File: src/rtl/e1of4_pkg.sv
// Shared types and helpers for the e1of4 stream transmitter.
// Holds the handshake FSM state encoding and the 2-bit to 1-of-4 rail encoder.
package e1of4_pkg;

  typedef enum logic [1:0] {
    ST_IDLE    = 2'd0,
    ST_DATA    = 2'd1,
    ST_NEUTRAL = 2'd2
  } state_t;

  // Value v drives rail v of the digit; exactly one rail is high.
  function automatic logic [3:0] enc_1of4(input logic [1:0] v);
    logic [3:0] r;
    r = 4'b0001 << v;
    return r;
  endfunction

endpackage

File: src/rtl/e1of4_token_fifo.sv
// Small token FIFO with combinational head so the transmitter can pop and
// load the rails on the same edge.
module e1of4_token_fifo #(
  parameter int DW    = 8,
  parameter int DEPTH = 4
) (
  input  logic          CLK,
  input  logic          RESET,
  input  logic          push,
  input  logic [DW-1:0] push_data,
  input  logic          pop,
  output logic [DW-1:0] head,
  output logic          full,
  output logic          empty
);

  localparam int AW = $clog2(DEPTH);

  logic [DW-1:0] mem_q [DEPTH];
  logic [AW:0]   wr_ptr_q, wr_ptr_d;
  logic [AW:0]   rd_ptr_q, rd_ptr_d;
  logic          do_push;
  logic          do_pop;

  // Extra pointer bit distinguishes full from empty when the indices match.
  assign empty   = (wr_ptr_q == rd_ptr_q);
  assign full    = (wr_ptr_q[AW-1:0] == rd_ptr_q[AW-1:0]) && (wr_ptr_q[AW] != rd_ptr_q[AW]);
  assign do_push = push && !full;
  assign do_pop  = pop && !empty;
  assign head    = mem_q[rd_ptr_q[AW-1:0]];

  always_comb begin
    wr_ptr_d = wr_ptr_q;
    rd_ptr_d = rd_ptr_q;
    if (do_push) wr_ptr_d = wr_ptr_q + 1'b1;
    if (do_pop)  rd_ptr_d = rd_ptr_q + 1'b1;
  end

  always_ff @(posedge CLK or posedge RESET) begin
    if (RESET) begin
      wr_ptr_q <= '0;
      rd_ptr_q <= '0;
    end else begin
      wr_ptr_q <= wr_ptr_d;
      rd_ptr_q <= rd_ptr_d;
    end
  end

  always_ff @(posedge CLK) begin
    if (do_push) mem_q[wr_ptr_q[AW-1:0]] <= push_data;
  end

endmodule

File: src/rtl/e1of4_stream_tx.sv
// Streams binary tokens out as delay-insensitive e1of4 digits using a
// four-phase return-to-zero handshake against an asynchronous Txe enable.
module e1of4_stream_tx
  import e1of4_pkg::*;
#(
  parameter int DW          = 8,
  parameter int DEPTH       = 4,
  parameter int SYNC_STAGES = 2,
  parameter int TIMEOUT     = 1023
) (
  input  logic                  CLK,
  input  logic                  RESET,
  input  logic [DW-1:0]         in_data,
  input  logic                  in_valid,
  output logic                  in_ready,
  output logic [4*(DW/2)-1:0]   Tx,
  input  logic                  Txe,
  output logic [15:0]           tx_count,
  output logic                  busy,
  output logic                  timeout_err
);

  localparam int ND = DW / 2;
  localparam int CW = $clog2(TIMEOUT + 1);
  localparam logic [CW-1:0] TMO = CW'(TIMEOUT);

  logic [SYNC_STAGES-1:0] sync_q, sync_d;
  logic                   txe_s;

  state_t                 state_q, state_d;
  logic [4*ND-1:0]        tx_q, tx_d;
  logic [15:0]            count_q, count_d;
  logic [CW-1:0]          tmr_q, tmr_d;
  logic                   err_q, err_d;

  logic [DW-1:0]          fifo_head;
  logic                   fifo_full;
  logic                   fifo_empty;
  logic                   fifo_pop;
  logic [4*ND-1:0]        enc_rails;

  assign sync_d = {sync_q[SYNC_STAGES-2:0], Txe};
  assign txe_s  = sync_q[SYNC_STAGES-1];

  // A full FIFO refuses the offer even if the FSM pops on the same edge.
  assign in_ready = !fifo_full;

  e1of4_token_fifo #(
    .DW    (DW),
    .DEPTH (DEPTH)
  ) u_fifo (
    .CLK       (CLK),
    .RESET     (RESET),
    .push      (in_valid && in_ready),
    .push_data (in_data),
    .pop       (fifo_pop),
    .head      (fifo_head),
    .full      (fifo_full),
    .empty     (fifo_empty)
  );

  for (genvar gi = 0; gi < ND; gi++) begin : g_enc
    assign enc_rails[4*gi +: 4] = enc_1of4(fifo_head[2*gi +: 2]);
  end

  always_comb begin
    state_d  = state_q;
    tx_d     = tx_q;
    count_d  = count_q;
    fifo_pop = 1'b0;
    unique case (state_q)
      ST_IDLE: begin
        if (!fifo_empty && txe_s) begin
          state_d  = ST_DATA;
          tx_d     = enc_rails;
          fifo_pop = 1'b1;
        end
      end
      ST_DATA: begin
        if (!txe_s) begin
          state_d = ST_NEUTRAL;
          tx_d    = '0;
        end
      end
      ST_NEUTRAL: begin
        if (txe_s) begin
          state_d = ST_IDLE;
          count_d = count_q + 16'd1;
        end
      end
      default: begin
        state_d = ST_IDLE;
        tx_d    = '0;
      end
    endcase
  end

  // Timer holds the number of cycles the current wait state has been occupied,
  // counting the cycle of entry as 1; it saturates once the limit is hit.
  always_comb begin
    tmr_d = tmr_q;
    if (state_d != state_q) begin
      tmr_d = (state_d == ST_IDLE) ? '0 : CW'(1);
    end else if (state_q != ST_IDLE && tmr_q != TMO) begin
      tmr_d = tmr_q + CW'(1);
    end
    err_d = err_q || (tmr_d == TMO);
  end

  always_ff @(posedge CLK or posedge RESET) begin
    if (RESET) begin
      sync_q  <= '0;
      state_q <= ST_IDLE;
      tx_q    <= '0;
      count_q <= '0;
      tmr_q   <= '0;
      err_q   <= 1'b0;
    end else begin
      sync_q  <= sync_d;
      state_q <= state_d;
      tx_q    <= tx_d;
      count_q <= count_d;
      tmr_q   <= tmr_d;
      err_q   <= err_d;
    end
  end

  assign Tx          = tx_q;
  assign tx_count    = count_q;
  assign timeout_err = err_q;
  assign busy        = !fifo_empty || (state_q != ST_IDLE);

endmodule

File: config.mk
export PLATFORM = ihp-sg13g2
export DESIGN_NAME = e1of4_stream_tx
export DESIGN_NICKNAME = d
export VERILOG_FILES = /design/src/rtl/e1of4_pkg.sv /design/src/rtl/e1of4_token_fifo.sv /design/src/rtl/e1of4_stream_tx.sv
export SDC_FILE = /design/constraint.sdc
export NUM_CORES = 1
export LEC_CHECK = 0
export BUFFER_PORTS_ARGS = -buffer_cell sg13g2_buf_2
export CAP_MARGIN = 10
export CORE_ASPECT_RATIO = 0.9
export CORE_UTILIZATION = 30
export DETAILED_ROUTE_END_ITERATION = 10
export PLACE_DENSITY_LB_ADDON = 0.1
export SETUP_SLACK_MARGIN = 0.1
export SYNTH_ARGS = -nofsm -noshare
export SYNTH_HDL_FRONTEND = slang
export SYNTH_SLANG_ARGS = --single-unit
File: constraint.sdc
create_clock -name CLK -period 2 [get_ports CLK]
set_input_delay 0.5 -clock CLK [delete_from_list [all_inputs] [get_ports CLK]]
set_output_delay 0.5 -clock CLK [all_outputs]
set_load 0.01 [all_outputs]
# Yosys cells after proc, flatten, opt, wreduce, memory -nomap -nowiden
# Memories as Yosys holds them, arrays and structs flattened.
# Index checks and enable logic that the tools add are counted.
dict set report op_classes {
  n_addsub 4
  eq_ne 10
  shifts 4
  mux 14
  bitwise 1
  n_reduce_logical 15
}
# cell count
set ops {}
lappend ops {{16-bit one-hot mux with 3 select lines} 1}
lappend ops {{16-bit two-way mux} 2}
lappend ops {{10-bit two-way mux} 2}
lappend ops {{16-bit by 1-bit adder with 16-bit output (second input constant)} 1}
lappend ops {{1-bit by 2-bit << shifter with 4-bit output (first input constant)} 4}
lappend ops {{10-bit by 1-bit adder with 10-bit output (second input constant)} 1}
lappend ops {{10-bit == test (second input constant)} 1}
lappend ops {{10-bit != test (second input constant)} 1}
lappend ops {{3-bit by 1-bit adder with 3-bit output (second input constant)} 2}
lappend ops {{1-bit logical AND} 6}
lappend ops {{2-bit two-way mux} 3}
lappend ops {{2-bit one-hot mux with 3 select lines} 1}
lappend ops {{1-bit two-way mux} 5}
lappend ops {{2-bit logical NOT} 2}
lappend ops {{2-bit != test (second input constant)} 2}
lappend ops {{3-bit == test} 1}
lappend ops {{3-bit AND reduction} 1}
lappend ops {{2-bit by 1-bit == test with 1-bit output (second input constant)} 1}
lappend ops {{2-bit == test} 1}
lappend ops {{2-bit == test (second input constant)} 1}
lappend ops {{1-bit logical NOT} 2}
lappend ops {{1-bit logical OR} 2}
lappend ops {{2-bit != test} 1}
lappend ops {{2-bit AND reduction} 1}
lappend ops {{other kinds (3)} 3}
dict set report totals {
  regBits 53
  ramBits 32
  inputBits 12
  output_inout_bits 35
  wordCells 57
  mem_count 1
}
# name words word_bits read_ports rd_ports_with_merged_regs write_ports line
set mem_list {}
lappend mem_list {u_fifo.mem_q 4 8 1 0 1 e1of4_token_fifo.sv:19} ;# logic [DW-1:0] mem_q [DEPTH];

# Longest topological paths before layout
# Gate-level depths: netlist (run 1).
dict set report depth {
  ltp_word 10
  mapped_depth 8
  depth_no_buf 6
}

# Hierarchy
# Synthesis (run 1) repeated with hierarchy kept, for this count alone.
dict set report hier_totals {
  cells_unflattened 332
  area_unflattened_um2 7125.1
}
# mod instances cells_each area_per_inst_um2 seq_area_each_um2
set modules_own_cells {}
lappend modules_own_cells {e1of4_stream_tx 1 215 3973.5 2302.5}
lappend modules_own_cells {e1of4_token_fifo 1 117 3151.6 1861.6}

# Worst setup path after synthesis (run 1)
# No wires, ideal clock.
dict set report synth_path {
  path_kind {register to register}
  from {reg state_q[1]}
  to {reg count_q[15] (netlist: tx_count[15])}
  setup_time_ns 0.123
  arrival_ns 1.146
  required_ns 1.877
  setup_slack_ns 0.731
  path_stages_with_launch 8
  path_buffers 1
  period_less_slack_ns 1.269
  cell_sequence {dfrbpq_1 -> buf_8 -> nand3b_1 -> nor3_2 -> nand2_2 -> nor4_2 -> nand4_1 -> xnor2_1}
}
dict set report synth_between {
  elab_chain_cells 2
}
# element line
set synth_rtl {}
lappend synth_rtl {{from (decl)} e1of4_stream_tx.sv:30} ;# state_t state_q, state_d;
lappend synth_rtl {{from (signal assigned)} e1of4_stream_tx.sv:120} ;# state_q <= state_d;
lappend synth_rtl {{2-bit == test} e1of4_stream_tx.sv:71} ;# unique case (state_q)
lappend synth_rtl {{2-bit AND reduction (no source line)} --}
lappend synth_rtl {{to (signal assigned)} e1of4_stream_tx.sv:122} ;# count_q <= count_d;
lappend synth_rtl {{to (decl)} e1of4_stream_tx.sv:32} ;# logic [15:0] count_q, count_d;
# No other way between the ends.
# A chain may end at the register's enable or synchronous reset.

# Final worst setup path (run 1)
dict set report layout_path {
  from {reg u_fifo.rd_ptr_q[1]}
  to {out busy}
}
dict set report layout_between {
  elab_chain_cells 3
}
# element line
set layout_rtl {}
lappend layout_rtl {{from (decl)} e1of4_token_fifo.sv:21} ;# logic [AW:0] rd_ptr_q, rd_ptr_d;
lappend layout_rtl {{from (signal assigned)} e1of4_token_fifo.sv:45} ;# rd_ptr_q <= rd_ptr_d;
lappend layout_rtl {{3-bit == test} e1of4_token_fifo.sv:26} ;# assign empty = (wr_ptr_q == rd_ptr_q);
lappend layout_rtl {{1-bit logical NOT} e1of4_stream_tx.sv:131} ;# assign busy = !fifo_empty || (state_q != ST_IDLE);
lappend layout_rtl {{1-bit logical OR} e1of4_stream_tx.sv:131}
lappend layout_rtl {{to (decl)} e1of4_stream_tx.sv:19} ;# output logic busy,
# No other way between the ends.

==> run summary, run 1 <==
The pin slew with the least headroom to its limit came out at 538 ps. The path class of the tightest hold or removal check is register to register. The horizontal die dimension is 196 µm. The total wirelength of the detailed-routed design is 11,700 µm. In this run switching power makes up 23.0% of total power. At the end of routability-driven placement, the weighted congestion stood at 0.459.

The internal power consumption came out at 5180 µW. In this run, distinct cell masters in the synthesized netlist total 33. The total of flip-flops plus latches after synthesis is 85.

The shortest period the worst path allows came out at 1720 ps. For this run, the total global-route usage over all layers was measured as 4.72%. The final layout contains 434 nets. The clock slew at the register clock pins of the worst setup and hold paths came out at 30 ps.

The number of setup buffers added after CTS came out at 0. The class of the most critical setup path is register to output port. The portion of the post-synthesis area used by sequential elements is 59.3%. In this run the remaining antenna-violating nets after routing total 0. TritonCTS built the clock tree. The maximum cell stage delay along the critical path came out at 290 ps. The number of clock buffers inserted by TritonCTS came out at 17.

Setup violations remaining at the end of the flow were counted as 0. The routed layout has 2,501 vias. The top cell types in the final layout, fill and taps aside, are 85 x dfrbpq_1, 46 x buf_2, 34 x mux2_1, 32 x tiehi, 30 x nand2_1. The root buffer cell chosen for the clock tree is buf_8. The final reports fail on fanout limit. The clock passes through at most 2 buffers. The row count is 38. Tap insertion was completed with 0 tapcells. The endpoint type of the worst setup path is an output port.

The power density relative to cell area is 791 nW/µm². The most common cell after layout, fill and taps aside is dfrbpq_1. The quantity of gates resized following cts came out at 0. The initial antenna violation count was 0. Final hold analysis gives a worst-case slack of 205 ps.

The largest clock skew in the final design is 2.75 ps. The clock sink total came out at 85. Of all cell types, the one taking the most synthesized area is dfrbpq_1. The number of hold buffers added after CTS came out at 0. The number of H-tree levels came out at 4. The total Metal3 wirelength after detailed routing is 5590 µm. The filler cells instantiated in the layout total 1,429. The number of diodes is 0. The dominant delay contributor by cell family on the critical path is simple AND/OR/NAND/NOR gates.

The top routing layer in use is Metal4. After detailed routing, the average wire length per cell comes to 27.1 µm. The share of final-layout standard cells stronger than drive strength 1 is 16.2%.

The first-pass GRT wire length came out at 18,700 µm. The arrival time at the worst endpoint came out at 1220 ps. The clock latency on the worst-skew pair came out at 290 ps. Before antenna repair, the detailed router went through 4 iterations. Static timing analysis puts the maximum clock frequency at 582 MHz. The combinational cell fraction of total power is 23.1%. Traced cell by cell, the critical path runs through xor2_1 -> nor3_1 -> nand2_1 -> buf_2. The final cycle utilization of the critical path is 85.9%. Summed over all layers, the global routing overflow is 0. The maximum number of pins on one net before global-route repair is 17. On the critical path, the stage with the largest delay is an instance of dfrbpq_1. The number of global-route vias before repair is 2,768. The final sum of negative setup slack came out at 0 ps.

The maximum vdd drop came out at 27,400 µV. The share of total power dissipated in sequential elements is 50.7%. Summing all placed instances gives a cell area of 7690 µm². The max-cap check violation count came out at 0. Setup repair after global routing left no endpoint under its margin.

The worst slew margin relative to its limit is 78.6%. The number of standard cells after synthesis is 318. The vertical die dimension came out at 180 µm. After floorplanning, the core was sized to cover 23,100 µm². The static leakage came out at 0.965 µW. The floorplan die area is 35,300 µm². The number of top-level pins is 47. The Metal4 wirelength from detailed routing came out at 49 µm.

The routed via count divided by cell count came out at 5.80. The required time at the endpoint of the critical path came out at 1500 ps. The portion of synthesized cell area occupied by the leading cell type is 59.3%. The starting density of the core is 30.4%.

Yosys attributes the largest share of cell area to dfrbpq_1 59%, mux2_1 8.8%, mux4_1 4.3%. Together, buffers and inverters on the worst path number 1. The reported net switching power is 1540 µW. Detailed placement finished with a half-perimeter wire length of 8760 µm. The signed area change from the synthesized netlist to the final layout is 21.1%. STA classifies the critical path startpoint as a register. The cell area after synthesis is 7020 µm². In this run, the number of DRC markers left after iteration 0 of detailed routing was 92. The number of max-fanout violations in the final report is 1. The flow ran to the end, but the final reports show violations. The count of input and output buffers came out at 46. The summed area of non-filler cells in the final layout is 8500 µm². The post-route Metal2 wirelength came out at 6040 µm. The residual DRC count came out at 0. Along the worst path, the maximum fanout reaches 7.

The clock network fraction of design power came out at 26.2%. The hold violation total from the final report was 0. For this run, the number of Yosys warnings is 1. Each instance of the synthesized netlist takes up on average 22.1 µm².

The number of max-slew violations in the final report was 0.
==> sequential cells by signal, summed over array words and instances, names as in the netlist <==
signal and flops:
sync_q 2, timeout_err 1, u_fifo.mem_q 32, state_q 2
tmr_q 10, Tx 16, tx_count 16, u_fifo.wr_ptr_q 3
u_fifo.rd_ptr_q 3
==> stage by stage <==
step	power [µW]	std cells	worst slack [ps]	util, %
floorplan	4570	349	364	-
global placement	5040	403	413	33.3
detailed placement	5030	403	377	33.3
CTS	6830	431	214	36.8
global route	7100	431	129	36.8
finish	6720	431	283	36.8
==> synth_stat cells <==
cell      number
a21oi_1        3
or2_1          2
nor2_1        12
mux2_1        34
a22oi_1        1
dfrbpq_1      85
nor3_2         3
a21o_1        11
or3_1          1
and3_1         2
nor4_2         1
xor2_1         9
nor2_2         1
nor2b_1        6
buf_8          1
nor4_1         6
tiehi          1
xnor2_1       20
nand2b_1       4
nand2_2        1
nand3b_1       6
and4_1         1
buf_2          7
nand2_1       30
inv_1          8
buf_1          5
nand3_1       11
nor3_1        11
a21oi_2        1
o21ai_1       15
nand4_1        6
and2_1         5
mux4_1         8
==> kinds of logic after synthesis <==
logic type / synth area share [%]
buffers and inverters: 2.38
multiplexers: 13.1
other: 0.103
XOR/XNOR: 6.00
flip-flops: 59.3
AND/OR/NAND/NOR: 14.4
AO/OA/AOI/OAI: 4.68
==> per-layer routing <==
metal | global-route usage (%) | vias up
Metal1 | - | 1376
Metal2 | 10.9 | 1113
Metal3 | 8.22 | 12
Metal4 | 0 | 0
Metal5 | 0 | -
==> power groups by stage <==
stage,Clock [µW],Combinational [µW],Sequential [µW]
CTS,1800,1600,3430
finish,1760,1560,3410
global route,1870,1750,3480
floorplan,0,1210,3360
global placement,0,1590,3440
detailed placement,0,1590,3450
==> path summary, 6_finish.rpt <==
path                               startpoint          to  slack [ps]  cells after the start
max                        u_fifo.rd_ptr_q[1]        busy         280                      4
min                                 sync_q[0]   sync_q[1]         210                      0
max reg2reg                u_fifo.rd_ptr_q[1]      Tx[13]         400                      8
min reg2reg                         sync_q[0]   sync_q[1]         210                      0
max in group asynchronous               RESET       Tx[8]        1150                      3
min in group asynchronous               RESET  state_q[1]         690                      3
==> cell type report <==
| type | count | area, µm² | share of cell area [%] |
|---|---|---|---|
| sequential | 85 | 4160 | 49.0 |
| inverter | 8 | 43.5 | 0.512 |
| timing repair buffer | 67 | 570 | 6.70 |
| tie | 32 | 232 | 2.73 |
| clock buffer | 17 | 749 | 8.82 |
| multi-input combinational | 211 | 2680 | 31.5 |
| clock inverter | 11 | 59.9 | 0.704 |
(Power assumes the default switching activity.)
==> inputs of run 2 (changes only) <==
--- a/config.mk
+++ b/config.mk
@@ -8,8 +8,10 @@
 export BUFFER_PORTS_ARGS = -buffer_cell sg13g2_buf_2
 export CAP_MARGIN = 10
 export CORE_ASPECT_RATIO = 0.9
-export CORE_UTILIZATION = 30
+export CORE_UTILIZATION = 25
 export DETAILED_ROUTE_END_ITERATION = 10
+export GPL_ROUTABILITY_DRIVEN = 1
+export MAX_ROUTING_LAYER = Metal4
 export PLACE_DENSITY_LB_ADDON = 0.1
 export SETUP_SLACK_MARGIN = 0.1
 export SYNTH_ARGS = -nofsm -noshare
==> run 2 against run 1 <==
  * The flow still finishes with violations (fanout limit)
  * Critical endpoint unchanged
  * Sequential share of layout area decreased by 0.18 points
  * Combinational power hardly changed
  * Clock skew increased by 3.2 ps
  * Total power grew 0.72%
  * Routed wire length grew 4.1%
  * Clock power barely moved
  * Cell count up 0.70%
==> run summary, run 2 (same netlist as run 1, synthesis figures left out) <==
The flow ran to the end, but the final reports show violations. The checks that failed: fanout limit. The worst slew margin relative to its limit was 78.7% (+0.17 points). The floorplan die area came out at 41,100 µm² (+16%).

The total wirelength of the detailed-routed design is 12,200 µm (+4.1%). The largest clock skew in the final design came out at 5.97 ps (+3.22 ps). The horizontal die dimension was 212 µm (+7.8%).

The worst setup path is launched from a register. The most common cell after layout, fill and taps aside is dfrbpq_1. The number of global-route vias before repair came out at 2,840 (+2.6%). The fraction of Metal3 tracks used by global routing is 7.75% (-0.47 points).

The final RePlAce weighted congestion was 0.562 (+22%). The layer carrying the most global-route usage is Metal2. The worst-case hold slack is 193 ps (-12.5 ps). The pin slew with the least headroom to its limit is 533 ps (-4.35 ps).

The total global routing track utilization is 5.91% (+1.2 points). The placed standard-cell area came out at 7710 µm² (+0.31%). The maximum fanout count along the critical path came out at 7 (unchanged). The first-pass GRT wire length came to 19,100 µm (+2.1%). The routed via count divided by cell count came to 5.81 (+0.10%). The first-pass detailed-route iteration total came out at 4 (unchanged). The sum of overflow across all layers after global routing came out at 0 (unchanged). The required time at the endpoint of the critical path was 1500 ps (about the same). The class of the most critical setup path is register to output port. The number of nets in the layout came out at 437 (+0.69%).

The initial antenna violation count is 0 (unchanged). The routed via count came out at 2,521 (+0.80%). The most critical setup path has its startpoint at u_fifo.rd_ptr_q[1]. The shortest period the worst path allows is 1700 ps (-12.6 ps).

The final-report setup violation count came out at 0 (unchanged). The clock latency on the worst-skew pair came to 300 ps (about the same). The Metal4 track demand over resource in global routing came out at 0% (unchanged). The utilization of the core after routing came to 31.2% (-5.6 points). The clock sink total came out at 85 (unchanged). The share of final-layout standard cells stronger than drive strength 1 was 16.6% (+0.35 points). The number of max-fanout violations in the final report was 1 (unchanged). The worst setup path is captured at an output port. Leaving out fill and tap cells, the most frequent cells in the layout are 85 x dfrbpq_1, 47 x buf_2, 34 x mux2_1, 32 x tiehi, 30 x nand2_1.

The number of max-slew violations in the final report came out at 0 (unchanged). The maximum vdd drop came out at 6810 µV (-75%). The fmax is 587 MHz (+0.74%). The detailed-placement wirelength estimate is 9120 µm (+4.2%).

Setup repair after global routing left no endpoint under its margin. The number of H-tree levels came out at 4 (unchanged). The signal on the critical path passes through xor2_1 -> nor3_2 -> nand2_1 -> buf_2. The iteration-0 DRC count of the detailed router was 81 (-12%). The wire length per cell after detailed routing came out at 28.0 µm (+3.4%).

The flip-flop count of the largest register, all copies and words added came to 32 (unchanged). The summed area of non-filler cells in the final layout came out at 8530 µm² (+0.36%). The static leakage is 1.23 µW (+27%). The worst hold path belongs to the class register to register.

The slowest stage of the critical path is the dfrbpq_1 cell. The worst register-to-register path begins at u_fifo.rd_ptr_q[1]. The number of setup buffers added after CTS came out at 0 (unchanged). The number of diodes came out at 0 (unchanged).

The arrival time at the worst endpoint is 1200 ps (-20 ps). The count of inserted tapcells is 0 (unchanged). The hold violation total from the final report was 0 (unchanged).

The power density relative to cell area was 794 nW/µm² (+0.35%). The final cycle utilization of the critical path came out at 85.2% (-0.63 points). The residual antenna-violating net count after detailed routing came to 0 (unchanged).

The clock slew at the register clock pins of the worst setup and hold paths is 30 ps (about the same). The Metal2 track utilization from global routing is 9.39% (-1.5 points). The maximum count of clock buffers along a single path is 2 (unchanged). The number of top-level pins came out at 47 (unchanged). The CTS tree is built.

The core area came out at 27,300 µm² (+18%). The final sum of negative setup slack came out at 0 ps (unchanged). The count of input and output buffers is 46 (unchanged).

The row count is 41 (+7.9%). The starting density of the core is 25.7% (-4.7 points). Compared with the post-synthesis result, the final layout area differs by 21.5%. Clock tree synthesis selected as its root buffer the cell buf_8.

The vertical die dimension is 194 µm (+7.7%). The startpoint of the worst hold path is sync_q[0]. The max-cap check violation count came out at 0 (unchanged). The maximum cell stage delay along the critical path came out at 330 ps (+40 ps). The number of clock buffers inserted by TritonCTS is 17 (unchanged). The maximum number of pins on one net before global-route repair came out at 17 (unchanged). The residual DRC count is 0 (unchanged).
## run 2: cell count changes in the layout (fill, tap and decap cells not counted), sizes merged
| cell | previous run | this run |
|---|---|---|
| buf | 84 | 87 |
## run 2: report_power, final
group | internal [µW] | total, µW | switching (µW)
combinational | 836 | 1580 | 749
sequential | 3140 | 3410 | 279
clock | 1210 | 1770 | 560
total | 5180 | 6770 | 1590
## run 2: area by class of cell
cell class | instances | area, µm²
fillers | 1764 | 18800
clock buffers | 17 | 749
multi-input cells | 211 | 2690
inverters | 8 | 43.5
tie cells | 32 | 232
repair buffers | 70 | 593
flip-flops and latches | 85 | 4160
clock inverters | 11 | 59.9
## run 2: layer usage
metal	routed length (µm)	part of all wire [%]
Metal2	6090	50
Metal3	6050	50
Metal4	28	0.23
Metal5	0	0
## run 2: timing repair
item                                    CTS  global route
hold buffers                              0             0
gates resized for setup                   0             1
endpoints found under the setup margin    0             1
endpoints found under the hold margin     0             0
## run 2: through the flow
step	std cells	worst slack, ps	power (µW)
6_report	434	295	6770
5_1_grt	434	165	7140
4_1_cts	434	134	6870
3_5_place_dp	406	375	5060
3_3_place_gp	406	412	5060
2_1_floorplan	349	364	4570
## run 2: path summary, 6_finish.rpt
path                                       to  cells after the start  slack, ps
setup / recovery                         busy                      4        300
hold / removal                      sync_q[1]                      0        190
setup reg to reg           u_fifo.mem_q[2][2]                      5        360
hold reg to reg                     sync_q[1]                      0        190
max in group asynchronous  u_fifo.wr_ptr_q[1]                      4       1020
min in group asynchronous         tx_count[2]                      2        530
## run 2: critical path: cells and delay by family, from the launching register on
kind                   cells  cell delay, ps
flip-flops                 1             330
XOR/XNOR                   1             180
AND/OR/NAND/NOR            2             300
buffers and inverters      1             110
==> inputs of run 3 (changes only) <==
--- a/config.mk
+++ b/config.mk
@@ -8,7 +8,9 @@
 export BUFFER_PORTS_ARGS = -buffer_cell sg13g2_buf_2
 export CAP_MARGIN = 10
 export CORE_ASPECT_RATIO = 0.9
+export CORE_MARGIN = 20
 export CORE_UTILIZATION = 25
+export CTS_BUF_LIST = sg13g2_buf_2 sg13g2_buf_4 sg13g2_buf_8
 export DETAILED_ROUTE_END_ITERATION = 10
 export GPL_ROUTABILITY_DRIVEN = 1
 export MAX_ROUTING_LAYER = Metal4
@@ -16,4 +18,5 @@
 export SETUP_SLACK_MARGIN = 0.1
 export SYNTH_ARGS = -nofsm -noshare
 export SYNTH_HDL_FRONTEND = slang
+export SYNTH_HIERARCHICAL = 1
 export SYNTH_SLANG_ARGS = --single-unit
==> run 3 against run 2 <==
  * Fmax up 2.5%
  * Combinational power grew 8%
  * Synthesized cell count up 4.4%
  * Global-route usage is 0.11 points lower
  * Design area shrank 3.4%
  * Clock skew is essentially flat
  * Critical endpoint unchanged
  * The run still ends with fanout limit unresolved
  * Sequential cell count did not move
  * Die area is 6.3% higher
  * Area after synthesis is 1.5% higher
  * Critical path depth increased by 1
==> run summary, run 3 <==
The number of cells after detailed placement is 420 (+3.4%). The core area came to 27,500 µm² (+0.82%). The average cell area after synthesis is 21.5 µm² (-2.8%).

The detailed-placement wirelength estimate is 9500 µm (+4.1%). The multi-input combinational cell area is 2680 µm² (-0.20%). The flip-flop count of the largest register, all copies and words added came out at 32 (unchanged). The signed area change from the synthesized netlist to the final layout is 15.7%. The first-pass detailed-route iteration total came out at 4 (unchanged). The cell with the most instances after synthesis is dfrbpq_1. The starting density of the core was 25.9% (+0.17 points). The number of max-fanout violations in the final report is 1 (unchanged). The portion of the post-synthesis area used by sequential elements was 58.4% (-0.88 points).

The library cells used most frequently in the layout, excluding fill and tap cells, are 85 x dfrbpq_1, 50 x buf_2, 33 x mux2_1, 32 x tiehi, 29 x inv_1. The worst-case hold slack was 193 ps (+0.545 ps). The count of inserted tapcells came out at 0 (unchanged). The portion of synthesized cell area occupied by the leading cell type came out at 58.4% (-0.88 points). The number of nets in the layout is 451 (+3.2%). The path class of the tightest hold or removal check is register to register. The number of global-route vias before repair came to 2,909 (+2.4%).

The clock latency on the worst-skew pair came out at 230 ps (-70 ps). The number of hold buffers added after CTS came out at 0 (unchanged). The worst setup path is captured at an output port. The final-report setup violation count is 0 (unchanged). The routed via count divided by cell count came out at 5.86 (+0.91%). The number of H-tree levels came out at 4 (unchanged). The most common cell after layout, fill and taps aside is dfrbpq_1. The share of final-layout standard cells stronger than drive strength 1 is 15.6% (-0.96 points). The clock sink total was 85 (unchanged). The largest clock skew in the final design came out at 5.73 ps (-0.237 ps). The nature of the critical path startpoint is a register.

The required time at the endpoint of the critical path is 1500 ps (about the same). In this run the clock root is driven by a buf_8. The maximum fanout count along the critical path came out at 6 (-1). The filler cell count in the final layout came out at 1,811 (+2.7%). Sorting the synthesized cells by area gives the leading types as dfrbpq_1 58%, mux2_1 8.4%, xnor2_1 4.5%.

The shortest period the worst path allows is 1660 ps (-42.1 ps). The total of flip-flops plus latches after synthesis came to 85 (unchanged). The floorplan die area is 43,600 µm² (+6.3%).

The final cycle utilization of the critical path came out at 83.1% (-2.1 points). The fmax came out at 601 MHz (+2.5%). The arrival time at the worst endpoint is 1160 ps (-40 ps). The count of input and output buffers came out at 46 (unchanged). The first-pass GRT wire length is 19,800 µm (+3.9%). The combined flip-flop and latch cell area came out at 4160 µm² (unchanged). The maximum vdd drop is 4950 µV (-27%).

TritonCTS built the clock tree. The sum of overflow across all layers after global routing came out at 0 (unchanged). The hold violation total from the final report was 0 (unchanged). The critical path in this run is classified as register to output port. The number of standard cells in the final layout excluding fillers is 448 (+3.2%). The total power consumption of the routed design is 6160 µW (-9.0%). The residual DRC count came out at 0 (unchanged). The final RePlAce weighted congestion is 0.617 (+9.7%). The checks that failed: fanout limit. The worst slew margin relative to its limit came out at 82.3% (+3.6 points). The initial antenna violation count was 0 (unchanged). The wire length per cell after detailed routing is 29.0 µm (+3.3%). The horizontal die dimension is 218 µm (+3.0%). The pin slew with the least headroom to its limit came out at 443 ps (-90.9 ps). The vertical die dimension came out at 200 µm (+3.2%). The static leakage is 1.25 µW (+1.7%). The iteration-0 DRC count of the detailed router is 90 (+11%). The total wirelength of the detailed-routed design was 13,000 µm (+6.7%). The number of standard cells after synthesis came out at 332 (+4.4%). The number of max-slew violations in the final report came to 0 (unchanged). The maximum number of pins on one net before global-route repair came out at 17 (unchanged). The final sum of negative setup slack is 0 ps (unchanged).

The routed via count came to 2,626 (+4.2%). The max-cap check violation count is 0 (unchanged). The most used flip-flop cell after synthesis is dfrbpq_1. The maximum count of clock buffers along a single path was 2 (unchanged). The cell area after synthesis came out at 7130 µm² (+1.5%). The number of synthesis warnings came out at 4 (+3). The run finished, with violations left.

The distinct cell type count of the synthesized netlist came out at 31 (-6.1%). The number of clock buffers inserted by TritonCTS came out at 17 (unchanged). The number of top-level pins came to 47 (unchanged). Of all cell types, the one taking the most synthesized area is dfrbpq_1. The power density relative to cell area is 747 nW/µm² (-5.8%). The total global routing track utilization is 5.80% (-0.11 points). The residual antenna-violating net count after detailed routing is 0 (unchanged). Setup repair after global routing left no endpoint under its margin.

The clock slew at the register clock pins of the worst setup and hold paths is 30 ps (about the same). The row count came out at 41 (unchanged). The number of diodes is 0 (unchanged). By count the netlist is led by 85 x dfrbpq_1, 33 x mux2_1, 28 x nand2_1.
[run 3: power by group]
part | total, µW | switching, µW | internal (µW)
sequential | 3360 | 251 | 3110
clock | 1100 | 466 | 635
combinational | 1700 | 842 | 859
[run 3: path summary, 6_finish.rpt]
kind / startpoint / end / slack, ps / cells after the start
hold / removal: sync_q[0] / sync_q[1] / 190 / 0
setup / recovery: u_fifo/wr_ptr_q[0] / busy / 340 / 5
max in group asynchronous: RESET / Tx[3] / 940 / 4
min in group asynchronous: RESET / u_fifo/wr_ptr_q[2] / 630 / 2
hold reg to reg: sync_q[0] / sync_q[1] / 190 / 0
setup reg to reg: u_fifo/wr_ptr_q[0] / Tx[5] / 370 / 9
[run 3: cell type report]
type | count | area share, %
Sequential cell | 85 | 50.5
Multi-Input combinational cell | 215 | 32.5
Timing Repair Buffer | 70 | 7.35
Clock buffer | 17 | 4.86
Tie cell | 32 | 2.82
Inverter | 18 | 1.19
Clock inverter | 11 | 0.726
[run 3: repair_timing]
item	4_1_cts	5_1_grt
gates resized for setup	0	1
setup endpoints to repair	0	13
setup buffers	0	0
hold endpoints to repair	0	0
[run 3: cell families after synthesis]
logic type	after synthesis	synth area share, %
multiplexers	41	12.7
AO/OA/AOI/OAI	27	4.20
flip-flops	85	58.4
other	1	0.102
AND/OR/NAND/NOR	117	14.6
buffers and inverters	31	3.87
XOR/XNOR	30	6.11
[run 3: stage by stage]
stage,util [%],worst slack (ps),area (µm²)
global route,30.0,152,8240
CTS,29.9,219,8240
detailed placement,28.3,231,7780
floorplan,-,471,7350
global placement,28.3,330,7780
finish,30.0,337,8240
[run 3: layer usage]
| metal | wire length (µm) | share of wire (%) | GRT usage, % | vias up |
|---|---|---|---|---|
| Metal5 | 0 | 0 | - | - |
| Metal4 | 73 | 0.56 | 0 | 0 |
| Metal3 | 6560 | 51 | 7.65 | 14 |
| Metal2 | 6350 | 49 | 9.16 | 1196 |
| Metal1 | - | - | - | 1416 |
[run 3: critical path, cell delays in order, from the launching register on]
cell,delay [ps]
dfrbpq_1,250
xnor2_1,160
nand3_1,200
inv_1,120
nand2_1,100
buf_2,110
